==> config.mk <==
export PLATFORM = asap7
export DESIGN_NAME = not_gate_flat
export DESIGN_NICKNAME = d
export VERILOG_FILES = /design/src/rtl/not_gate_pkg.sv /design/src/rtl/not_gate_if.sv /design/src/rtl/not_gate_skid.sv /design/src/rtl/not_gate.sv /design/src/flat_wrapper.sv
export SDC_FILE = /design/constraint.sdc
export NUM_CORES = 1
export LEC_CHECK = 0
export BUFFER_PORTS_ARGS = -buffer_cell BUFx2_ASAP7_75t_R
export CAP_MARGIN = 20
export CELL_PAD_IN_SITES_DETAIL_PLACEMENT = 0
export CELL_PAD_IN_SITES_GLOBAL_PLACEMENT = 2
export CORE_AREA = 1 1 5.1 5.3
export CORNER = TC
export CTS_BUF_LIST = BUFx8_ASAP7_75t_R
export CTS_CLUSTER_DIAMETER = 50
export DETAILED_ROUTE_END_ITERATION = 8
export DIE_AREA = 0 0 6.1 6.3
export PLACE_DENSITY = 0.76
export SYNTH_ARGS = -nofsm -noshare
export SYNTH_HDL_FRONTEND = slang
export SYNTH_HIERARCHICAL = 1
export SYNTH_MINIMUM_KEEP_SIZE = 0
export SYNTH_SLANG_ARGS = --single-unit
==> constraint.sdc <==
# times in ps, capacitances in fF
create_clock -name clk -period 206 [get_ports clk]
set_clock_uncertainty 5 [all_clocks]
set_input_delay 10.3 -clock clk [delete_from_list [all_inputs] [get_ports clk]]
set_output_delay 10.3 -clock clk [all_outputs]
set_load 1 [all_outputs]
==> src/rtl/not_gate_pkg.sv <==
// Shared constants, the occupancy-state type for the skid buffer, and the
// bitwise-invert helper used by both the combinational and streaming paths.
package not_gate_pkg;

   localparam int NOT_GATE_MAX_WIDTH = 64;

   // Occupancy of the 2-entry skid buffer: nothing, main only, main + skid.
   typedef enum logic [1:0] {
      ST_EMPTY = 2'd0,
      ST_ONE   = 2'd1,
      ST_FULL  = 2'd2
   } skid_st_e;

   // Callers zero-extend narrower vectors into the full width and cast the result back.
   function automatic logic [NOT_GATE_MAX_WIDTH-1:0] inv_vec(
      input logic [NOT_GATE_MAX_WIDTH-1:0] v);
      return ~v;
   endfunction

endpackage

==> src/rtl/not_gate_if.sv <==
// Valid/ready streaming bus for not_gate. out_parity exists only when
// NOT_GATE_PARITY_EN is defined.
interface not_gate_if #(
   parameter int WIDTH = 1
);
   logic             in_valid;
   logic             in_ready;
   logic [WIDTH-1:0] in_data;
   logic             out_valid;
   logic             out_ready;
   logic [WIDTH-1:0] out_data;
`ifdef NOT_GATE_PARITY_EN
   logic             out_parity;
`endif

   // The not_gate block side.
   modport slave (
      input  in_valid, in_data, out_ready,
      output in_ready, out_valid, out_data
`ifdef NOT_GATE_PARITY_EN
      , output out_parity
`endif
   );

   // The producer/consumer side.
   modport master (
      output in_valid, in_data, out_ready,
      input  in_ready, out_valid, out_data
`ifdef NOT_GATE_PARITY_EN
      , input out_parity
`endif
   );
endinterface

==> src/rtl/not_gate_skid.sv <==
// Generic DW-bit 2-entry valid/ready skid buffer. The main register drives
// the output; the skid register absorbs one beat while the output stalls.
// in_ready depends only on stored state and rst_n, never on out_ready.
module not_gate_skid
   import not_gate_pkg::*;
#(
   parameter int DW = 8
) (
   input  logic          clk,
   input  logic          rst_n,
   input  logic          i_in_valid,
   output logic          o_in_ready,
   input  logic [DW-1:0] i_in_data,
   output logic          o_out_valid,
   input  logic          i_out_ready,
   output logic [DW-1:0] o_out_data
);

   skid_st_e      r_state, w_state_nxt;
   logic [DW-1:0] r_m, r_s, w_m_nxt, w_s_nxt;
   logic          w_acc, w_dlv;

   assign o_in_ready  = rst_n & (r_state != ST_FULL);
   assign o_out_valid = (r_state != ST_EMPTY);
   assign o_out_data  = r_m;
   assign w_acc       = i_in_valid & o_in_ready;
   assign w_dlv       = o_out_valid & i_out_ready;

   // Next occupancy and entry contents from accept/deliver events.
   always_comb begin
      w_state_nxt = r_state;
      w_m_nxt     = r_m;
      w_s_nxt     = r_s;
      case (r_state)
         ST_EMPTY: begin
            if (w_acc) begin
               w_m_nxt     = i_in_data;
               w_state_nxt = ST_ONE;
            end
         end
         ST_ONE: begin
            if (w_acc && w_dlv) begin
               w_m_nxt = i_in_data;
            end else if (w_acc) begin
               w_s_nxt     = i_in_data;
               w_state_nxt = ST_FULL;
            end else if (w_dlv) begin
               w_state_nxt = ST_EMPTY;
            end
         end
         ST_FULL: begin
            // in_ready is low here, so only a delivery can happen.
            if (w_dlv) begin
               w_m_nxt     = r_s;
               w_state_nxt = ST_ONE;
            end
         end
         default: w_state_nxt = ST_EMPTY;
      endcase
   end

   // State and entry registers; reset discards any beats in flight.
   always_ff @(posedge clk) begin
      if (!rst_n) begin
         r_state <= ST_EMPTY;
         r_m     <= '0;
         r_s     <= '0;
      end else begin
         r_state <= w_state_nxt;
         r_m     <= w_m_nxt;
         r_s     <= w_s_nxt;
      end
   end

endmodule

==> src/rtl/not_gate.sv <==
// Parameterised bitwise inverter: combinational y = ~a plus a registered
// valid/ready streaming path that stores ~in_data in a 2-entry skid buffer.
// Optional macro NOT_GATE_PARITY_EN adds out_parity = ^out_data, carried as
// an extra payload bit through the skid buffer.
// TPD is a simulation delay hint only; the synthesizable model has no delay.
module not_gate
   import not_gate_pkg::*;
#(
   parameter int WIDTH = 1,
   parameter int TPD   = 0
) (
   input  logic             clk,
   input  logic             rst_n,
   input  logic [WIDTH-1:0] a,
   output logic [WIDTH-1:0] y,
   not_gate_if.slave        bus
);

   if (WIDTH < 1 || WIDTH > NOT_GATE_MAX_WIDTH) begin : g_bad_width
      $error("not_gate: WIDTH out of range 1..64");
   end
   if (TPD < 0) begin : g_bad_tpd
      $error("not_gate: TPD must be non-negative");
   end

`ifdef NOT_GATE_PARITY_EN
   localparam int PW = WIDTH + 1;
`else
   localparam int PW = WIDTH;
`endif

   logic [WIDTH-1:0] w_inv;
   logic [PW-1:0]    w_pay_in, w_pay_out;

   // Gate path: pure inverter, independent of clk/rst_n.
   assign y     = WIDTH'(inv_vec(NOT_GATE_MAX_WIDTH'(a)));

   // Inversion happens before capture so the buffer only ever holds ~in_data.
   assign w_inv = WIDTH'(inv_vec(NOT_GATE_MAX_WIDTH'(bus.in_data)));

`ifdef NOT_GATE_PARITY_EN
   assign w_pay_in       = {^w_inv, w_inv};
   assign bus.out_parity = w_pay_out[WIDTH];
`else
   assign w_pay_in       = w_inv;
`endif
   assign bus.out_data   = w_pay_out[WIDTH-1:0];

   not_gate_skid #(.DW(PW)) u_skid (
      .clk         (clk),
      .rst_n       (rst_n),
      .i_in_valid  (bus.in_valid),
      .o_in_ready  (bus.in_ready),
      .i_in_data   (w_pay_in),
      .o_out_valid (bus.out_valid),
      .i_out_ready (bus.out_ready),
      .o_out_data  (w_pay_out)
   );

endmodule

==> src/flat_wrapper.sv <==
// flat-port wrapper written by rule: the top's interface ports become plain ports
module not_gate_flat import not_gate_pkg::*;
#(
   parameter int WIDTH = 1,
   parameter int TPD   = 0
)
  (clk, rst_n, a, y, bus_in_valid, bus_in_data, bus_out_ready, bus_in_ready, bus_out_valid, bus_out_data);
  not_gate_if #(.WIDTH(WIDTH)) bus_i ();
  input  logic clk;
  input  logic rst_n;
  input  logic [WIDTH-1:0] a;
  output logic [WIDTH-1:0] y;
  input wire logic [$bits(bus_i.in_valid)-1:0] bus_in_valid;
  input wire logic [$bits(bus_i.in_data)-1:0] bus_in_data;
  input wire logic [$bits(bus_i.out_ready)-1:0] bus_out_ready;
  output wire logic [$bits(bus_i.in_ready)-1:0] bus_in_ready;
  output wire logic [$bits(bus_i.out_valid)-1:0] bus_out_valid;
  output wire logic [$bits(bus_i.out_data)-1:0] bus_out_data;
  assign bus_i.in_valid = bus_in_valid;
  assign bus_i.in_data = bus_in_data;
  assign bus_i.out_ready = bus_out_ready;
  assign bus_in_ready = bus_i.in_ready;
  assign bus_out_valid = bus_i.out_valid;
  assign bus_out_data = bus_i.out_data;
  not_gate #(.WIDTH(WIDTH), .TPD(TPD)) u_core (.clk(clk), .rst_n(rst_n), .a(a), .y(y), .bus(bus_i));
endmodule
==> results of run 1 <==
-- worst max-delay path by stage --
stage | start | end | cells past startpoint | slack [ps]
global placement | u_core/u_skid/r_state[1]$_SDFFE_PN0P_ | u_core/u_skid/o_out_data$_SDFFE_PN0P_ | 4 | 14
finish | u_core/u_skid/r_state[0]$_SDFFE_PN0P_ | bus_in_ready | 4 | 6
floorplan | u_core/u_skid/r_state[0]$_SDFFE_PN0P_ | u_core/u_skid/o_out_data$_SDFFE_PN0P_ | 4 | 11
CTS | u_core/u_skid/r_state[0]$_SDFFE_PN0P_ | bus_in_ready | 4 | 6
global route | u_core/u_skid/r_state[0]$_SDFFE_PN0P_ | bus_in_ready | 4 | 1
detailed placement | u_core/u_skid/r_state[1]$_SDFFE_PN0P_ | u_core/u_skid/o_out_data$_SDFFE_PN0P_ | 4 | 15
-- synthesized netlist by cell type (2+ instances only) --
cell type,number,share of area [%]
OR3x1,2,4.3
AND3x1,3,6.5
NOR2x1,2,4.3
INVx3,2,3.6
INVx1,5,5.4
NAND2x1,2,4.3
DFFHQNx1,4,29
OA21x2,4,10
-- cell families (layout without fill, tap and decap cells) --
logic type / count (synthesis) / count (layout) / synth area share [%]
AND/OR/NAND/NOR: 13 / 13 / 33.0
AO/OA/AOI/OAI: 9 / 9 / 25.4
buffers and inverters: 9 / 23 / 12.7
flip-flops: 4 / 4 / 29.0
-- worst reg2reg max path, stage delays in order, from the launching register on --
cell,delay [ps]
DFFHQNx1,79
INVx2,22
AND3x2,24
OR3x1,32
AOI21x1,12
-- area by class of cell --
cell class,instances,area (sq um),share of cell area [%]
Tap cell,30,0.875,14.1
Multi-Input combinational cell,22,2.35,37.7
Timing Repair Buffer,12,0.889,14.3
Inverter,8,0.423,6.79
Clock buffer,3,0.525,8.43
Sequential cell,4,1.17,18.7
-- flip-flops by register name, summed over array words and instances (netlist names) --
signal,cells
u_core/u_skid/o_out_data,1
u_core/u_skid/r_s,1
u_core/u_skid/r_state,2
-- metrics by stage --
step | hold WS (ps) | total power, W | cells
2_1_floorplan | 7.15 | 0.0000377 | 35
3_3_place_gp | 33.1 | 0.0000438 | 74
3_5_place_dp | 32.7 | 0.0000437 | 74
4_1_cts | 6.71 | 0.000104 | 79
5_1_grt | 8.75 | 0.000106 | 79
6_report | 6.67 | 0.000103 | 79
-- layer usage --
metal	vias to the layer above	wire, microns	track usage [%]	share of wire, %
M3	15	30	3.91	42
M7	-	0	0	0
M4	7	9	2.87	13
M6	0	0	0	0
M2	156	25	5.23	35
M1	143	-	-	-
M5	0	6	2.07	8.5
-- where the power goes --
part | internal [W] | switching, W | leakage [nW]
sequential | 0.0000250 | 0.00000117 | 0.892
combinational | 0.00000935 | 0.00000824 | 3.54
clock | 0.0000489 | 0.0000104 | 0.716
==> out/metrics.yaml, run 1 <==
route:
  wl_microns: 71
  route.detailed.drc: 0
  wl_per_cell_microns: 0.899
  drtIter0Drc: 0
  antenna_left: 0
  drt_first_pass_iters: 1
  num_vias: 321
  viasPerCell: 4.06
synth:
  ys_async_sr_fraction_pct: 0
  synth.avg_cell_area_sq_um: 0.115
  yosysWarnings: 34
  ys_types: 19
  syn_area_sq_um: 4.02
  netlist_instances: 35
  ys_seq_area_share_pct: 29.0
  synth_seq_cells: 4
  synth_flop_cell: "DFFHQNx1"
  synth_fp_nets: 41
cts:
  cts.repair.resized: 0
  clkTransAtPathRegs_ps: 9
  cts_tree: "built"
  post-cts-setup-buffers: 0
  root_buffer: "BUFx8"
  clockBufferDepth: 2
  cts.htree.levels: 1
  cts_sinks: 4
  numCtsBuffers: 3
  ctsHoldBuffers: 2
  insertion_delay_ps: 40
finish:
  utilization_pct: 38.0
  design_area_sq_um: 6.23
  final_nets: 57
  layout_commonest_cell: "BUFx2"
  final_cell_mix: "11 x BUFx2, 5 x INVx1, 4 x OA21x2, 4 x DFFHQNx1"
  syn_to_final_growth_pct: 54.7
  drive_gt1_share_pct: 55.1
  fillers: 86
  n_antenna_cell: 0
die:
  die_h_microns: 6.30
  die_area_sq_um: 38.4
  die_w_microns: 6.10
  start_util_pct: 24.5
  core_region_area_sq_um: 16.4
  fp-row-count: 15
  io_pins: 10
critical_path:
  crit_path_end_kind: "primary output"
  ff2ff_setup_slack_ps: 20
  critPathLaunchType: "flip-flop"
  r2r-end: "u_core/u_skid/o_out_data$_SDFFE_PN0P_"
  crit_required_ps: 191
  crit_slowest_cell: "DFFHQNx1"
  cp_data_arrival_time_ps: 185
  r2r_cells: 4
  path_buf_inv: 3
  r2r-start: "u_core/u_skid/r_state[1]$_SDFFE_PN0P_"
  cp_cell_sequence: "BUFx3 -> INVx1 -> OA21x2 -> BUFx2"
  crit_path_max_incr_delay_ps: 55
  critPathKind: "reg2out"
  cp_top_family: "buffers and inverters"
  crit_fanout: 6
place:
  dp_slack_ps: 15.2
  port_buffers: 9
  dp_hpwl_microns: 60.1
  place_congestion: 0.458
  placed_cell_area_sq_um: 5.55
job:
  maxCapViolCount: 0
sta:
  setup_viol: 0
  post-route-period-util_pct: 97.1
  max_freq_ghz: 5.00
  rsz0062_at_grt: "no"
  worst_slack_ps: 5.92
  hold_violations: 0
  finalSetupTns_ps: 0
  slew_viol_final: 0
  finalCriticalPeriod_ps: 200
  max_slew_margin_pct: 76.8
  worst_pin_slew_ps: 74.1
hold_path:
  min_to: "u_core/u_skid/r_s$_SDFFE_PN0P_"
  worstHoldStart: "rst_n"
  whs_path_depth: 3
  hold_class: "in2reg"
global_routing:
  grt_pass1_vias: 335
  grt_start_max_net_pins: 8
  grt_usage_pct: 2.75
  overflow: 0
  grt_pass1_wl_microns: 124
power_and_ir_drop:
  p_per_area_nw_per_um2: 16500
  ir_drop_uv: 4050
  leakage_nw: 5.14
status:
  status: "finished clean"
Note: power is estimated with default switching activity, not from simulation.
==> run 2, diff against run 1 <==
Settings changed: REMOVE_ABC_BUFFERS set to 1.
==> run 2 against run 1 <==
Via count grew 1.6%. Cell count is the same. Worst setup slack gained 2.3 ps. Critical path type unchanged. Sequential power is essentially flat. Largest power group unchanged. Total power shrank 0.20%. Global-route usage shrank 0.13 points. Highest routed layer unchanged.
==> out/metrics.yaml, run 2 (synthesis gave the netlist of run 1 again) <==
route:
  antenna_left: 0  # unchanged
  drt_first_pass_iters: 2  # +1
  num_vias: 326  # +1.6%
  wl_microns: 69  # -2.8%
  wl_per_cell_microns: 0.873  # -2.8%
  viasPerCell: 4.13  # +1.6%
  route.detailed.drc: 0  # unchanged
  drtIter0Drc: 5  # +5
cts:
  cts_sinks: 4  # unchanged
  numCtsBuffers: 3  # unchanged
  post-cts-setup-buffers: 0  # unchanged
  cts.repair.resized: 0  # unchanged
  cts.htree.levels: 1  # unchanged
  cts_tree: "built"
  insertion_delay_ps: 40  # about the same
  clkTransAtPathRegs_ps: 9  # about the same
  clockBufferDepth: 2  # unchanged
  root_buffer: "BUFx8"
job:
  maxCapViolCount: 0  # unchanged
place:
  placed_cell_area_sq_um: 5.55  # unchanged
  dp_hpwl_microns: 60.5  # +0.67%
  port_buffers: 9  # unchanged
  place_congestion: 0.457  # about the same
power_and_ir_drop:
  ir_drop_uv: 5270  # +30%
  p_per_area_nw_per_um2: 16500  # -0.20%
  leakage_nw: 5.14  # unchanged
die:
  die_h_microns: 6.30  # unchanged
  io_pins: 10  # unchanged
  fp-row-count: 15  # unchanged
  start_util_pct: 24.5  # unchanged
  die_w_microns: 6.10  # unchanged
  core_region_area_sq_um: 16.4  # unchanged
  die_area_sq_um: 38.4  # unchanged
sta:
  whs_ps: 7.38  # +0.708 ps
  worst_pin_slew_ps: 72.9  # -1.22 ps
  finalCriticalPeriod_ps: 198  # -2.34 ps
  rsz0062_at_grt: "no"
  slew_viol_final: 0  # unchanged
  setup_viol: 0  # unchanged
  finalSetupTns_ps: 0  # unchanged
  hold_violations: 0  # unchanged
  post-route-period-util_pct: 96.0  # -1.1 points
  max_slew_margin_pct: 77.2  # +0.38 points
  max_freq_ghz: 5.06  # +1.2%
critical_path:
  critPathKind: "reg2out"
  crit_fanout: 6  # unchanged
  crit_required_ps: 191  # about the same
  critPathLaunchType: "flip-flop"
  crit_path_end_kind: "primary output"
  cp_data_arrival_time_ps: 182  # -2 ps
finish:
  fillers: 91  # +5.8%
  layout_commonest_cell: "BUFx2"
  drive_gt1_share_pct: 55.1  # unchanged
  utilization_pct: 38.0  # unchanged
  top_register: "u_core/u_skid/r_state"
  design_area_sq_um: 6.23  # unchanged
  final_nets: 57  # unchanged
  largest_reg_flops: 2  # unchanged
  syn_to_final_growth_pct: 54.7  # unchanged
  n_antenna_cell: 0  # unchanged
  final_cell_mix: "11 x BUFx2, 5 x INVx1, 4 x OA21x2, 4 x DFFHQNx1"
global_routing:
  overflow: 0  # unchanged
  grt_start_max_net_pins: 8  # unchanged
  grt_pass1_wl_microns: 119  # -4.0%
  grt_pass1_vias: 337  # +0.60%
  grt_usage_pct: 2.62  # -0.13 points
status:
  status: "finished clean"
hold_path:
  hold_class: "in2reg"
[run 2: report_power, final]
part / switching [W] / leakage [nW] / internal, W
logic: 0.00000822 / 3.54 / 0.00000935
registers: 0.00000113 / 0.892 / 0.0000250
clock network: 0.0000102 / 0.716 / 0.0000489
[run 2: stage by stage]
step	setup slack (ps)	cells	power [W]
floorplan	10.7	34	0.0000374
global placement	14.2	74	0.0000438
detailed placement	15.5	74	0.0000436
CTS	7.64	79	0.000104
global route	0.467	79	0.000106
finish	8.27	79	0.000103
[run 2: cell type report]
type                            count  area, sq um  share of cell area [%]
Timing Repair Buffer               12        0.889                    14.3
Multi-Input combinational cell     22         2.35                    37.7
Clock buffer                        3        0.525                    8.43
Inverter                            8        0.423                    6.79
Sequential cell                     4         1.17                    18.7
Tap cell                           30        0.875                    14.1
[run 2: critical path, cell delays in order (launching register included)]
cell and delay [ps]:
DFFHQNx1 55, BUFx3 27, INVx1 15, OA21x2 26
BUFx2 19
[run 2: routing by layer]
metal / vias to the layer above / track usage [%] / wire length (microns)
M7: - / 0 / 0
M6: 0 / 0 / 0
M5: 0 / 2.18 / 6
M4: 8 / 2.06 / 8
M3: 21 / 4.56 / 31
M2: 154 / 4.30 / 22
M1: 143 / - / -
[run 2: worst paths after layout]
path	start	endpoint	slack (ps)	depth (start not counted)
worst min register to register	u_core/u_skid/o_out_data$_SDFFE_PN0P_	u_core/u_skid/o_out_data$_SDFFE_PN0P_	61	2
worst max-delay path	u_core/u_skid/r_state[0]$_SDFFE_PN0P_	bus_in_ready	8	4
worst max register to register	u_core/u_skid/r_state[1]$_SDFFE_PN0P_	u_core/u_skid/o_out_data$_SDFFE_PN0P_	21	4
worst min-delay path	rst_n	u_core/u_skid/r_s$_SDFFE_PN0P_	7	3
[run 2: what timing repair did]
item,in CTS,in global routing
hold endpoints to repair,3,0
hold buffers,2,0
endpoints found under the setup margin,0,0
==> run 3, diff against run 2 <==
Settings changed: MAX_ROUTING_LAYER set to M5.
==> run 3 against run 2 <==
Sequential share of layout area is the same. Sequential cell count is the same. Core utilization is the same. Clock power is essentially flat. Clock-buffer cell count is the same.
==> out/metrics.yaml, run 3 (synthesis gave the netlist of run 1 again) <==
place:
  place_congestion: 0.471  # +3.0%
  port_buffers: 9  # unchanged
  dp_hpwl_microns: 58.8  # -2.8%
cts:
  numCtsBuffers: 3  # unchanged
  cts_sinks: 4  # unchanged
  insertion_delay_ps: 40  # about the same
  root_buffer: "BUFx8"
  clkTransAtPathRegs_ps: 9  # about the same
  post-cts-setup-buffers: 0  # unchanged
  cts_tree: "built"
  clockBufferDepth: 2  # unchanged
  cts.htree.levels: 1  # unchanged
critical_path:
  crit_fanout: 6  # unchanged
  cp_data_arrival_time_ps: 183  # about the same
  critPathKind: "reg2out"
  crit_path_end_kind: "primary output"
  crit_required_ps: 191  # about the same
  critPathLaunchType: "flip-flop"
route:
  antenna_left: 0  # unchanged
  wl_microns: 67  # -2.9%
  drt_first_pass_iters: 1  # -1
  drtIter0Drc: 0  # -5
  route.detailed.drc: 0  # unchanged
  num_vias: 321  # -1.5%
  wl_per_cell_microns: 0.848  # -2.9%
  viasPerCell: 4.06  # -1.5%
global_routing:
  grt_usage_pct: 3.25  # +0.63 points
  grt_pass1_wl_microns: 118  # -0.84%
  grt_start_max_net_pins: 8  # unchanged
  overflow: 0  # unchanged
  grt_pass1_vias: 307  # -8.9%
die:
  start_util_pct: 24.5  # unchanged
  die_h_microns: 6.30  # unchanged
  fp-row-count: 15  # unchanged
  io_pins: 10  # unchanged
  die_w_microns: 6.10  # unchanged
  die_area_sq_um: 38.4  # unchanged
  core_region_area_sq_um: 16.4  # unchanged
status:
  status: "finished clean"
sta:
  setup_viol: 0  # unchanged
  finalCriticalPeriod_ps: 198  # +0.538 ps
  worst_pin_slew_ps: 71.8  # -1.04 ps
  post-route-period-util_pct: 96.2  # +0.26 points
  slew_viol_final: 0  # unchanged
  finalSetupTns_ps: 0  # unchanged
  hold_violations: 0  # unchanged
  max_freq_ghz: 5.04  # -0.27%
  max_slew_margin_pct: 77.5  # +0.32 points
  rsz0062_at_grt: "no"
finish:
  n_antenna_cell: 0  # unchanged
  fillers: 86  # -5.5%
  utilization_pct: 38.0  # unchanged
  drive_gt1_share_pct: 55.1  # unchanged
  syn_to_final_growth_pct: 54.7  # unchanged
  top_register: "u_core/u_skid/r_state"
  layout_commonest_cell: "BUFx2"
  final_nets: 57  # unchanged
  final_cell_mix: "11 x BUFx2, 5 x INVx1, 4 x OA21x2, 4 x DFFHQNx1"
  largest_reg_flops: 2  # unchanged
power_and_ir_drop:
  p_switching_w: 0.0000196  # +0.17%
  finalPower_w: 0.000103  # about the same
  ir_drop_uv: 3930  # -25%
  p_per_area_nw_per_um2: 16500  # about the same
  power_frac_seq_pct: 25.4  # about the same
  combPwrFrac_pct: 17.1  # about the same
  pwr-share-clk_pct: 57.5  # about the same
  leakage_nw: 5.14  # unchanged
  swShare_pct: 19.1  # +0.026 points
  p_int_w: 0.0000832  # about the same
hold_path:
  hold_class: "in2reg"
job:
  maxCapViolCount: 0  # unchanged
## run 3: cell counts in the layout (fill, tap and decap cells not counted)
No cell type changed its count.
## run 3: path summary, 6_finish.rpt
path / from / to / slack (ps) / cells after the start
max: u_core/u_skid/r_state[0]$_SDFFE_PN0P_ / bus_in_ready / 8 / 4
min: rst_n / u_core/u_skid/r_s$_SDFFE_PN0P_ / 7 / 3
max reg2reg: u_core/u_skid/r_state[1]$_SDFFE_PN0P_ / u_core/u_skid/o_out_data$_SDFFE_PN0P_ / 22 / 4
min reg2reg: u_core/u_skid/r_s$_SDFFE_PN0P_ / u_core/u_skid/r_s$_SDFFE_PN0P_ / 61 / 2
## run 3: cell type report
| type | count | area, sq um | area share [%] |
|---|---|---|---|
| flip-flops and latches | 4 | 1.17 | 18.7 |
| repair buffers | 12 | 0.889 | 14.3 |
| clock buffers | 3 | 0.525 | 8.43 |
| well taps | 30 | 0.875 | 14.1 |
| inverters | 8 | 0.423 | 6.79 |
| multi-input cells | 22 | 2.35 | 37.7 |
## run 3: what timing repair did
action / CTS / global route
endpoints found under the hold margin: 4 / 0
gates resized for setup: 0 / 0
hold buffers: 2 / 0
setup endpoints to repair: 0 / 0
## run 3: worst max-delay path: stages (launching register included)
cell	delay, ps
DFFHQNx1	55
BUFx3	27
INVx1	15
OA21x2	26
BUFx2	19
## run 3: through the flow
| stage | hold WS, ps | cell area [sq um] | instances | worst slack (ps) |
|---|---|---|---|---|
| floorplan | 7.15 | 3.94 | 34 | 10.7 |
| detailed placement | 32.5 | 5.55 | 74 | 18.0 |
| finish | 7.30 | 6.23 | 79 | 7.73 |
| CTS | 6.84 | 6.23 | 79 | 7.38 |
| global route | 7.67 | 6.23 | 79 | 2.16 |
| global placement | 32.8 | 5.55 | 74 | 18.0 |
## run 3: power by group through the flow
stage | Combinational [W] | Sequential (W) | Clock, W
final | 0.0000176 | 0.0000261 | 0.0000592
after global routing | 0.0000185 | 0.0000262 | 0.0000611
after CTS | 0.0000177 | 0.0000261 | 0.0000597
after detailed placement | 0.0000171 | 0.0000266 | 0
after global placement | 0.0000173 | 0.0000266 | 0
after floorplan | 0.0000102 | 0.0000272 | 0
## run 3: metal layers
| layer | global-route usage (%) | wire (microns) |
|---|---|---|
| M7 | - | 0 |
| M6 | - | 0 |
| M5 | 1.85 | 5 |
| M4 | 1.72 | 6 |
| M3 | 4.48 | 32 |
| M2 | 4.39 | 23 |
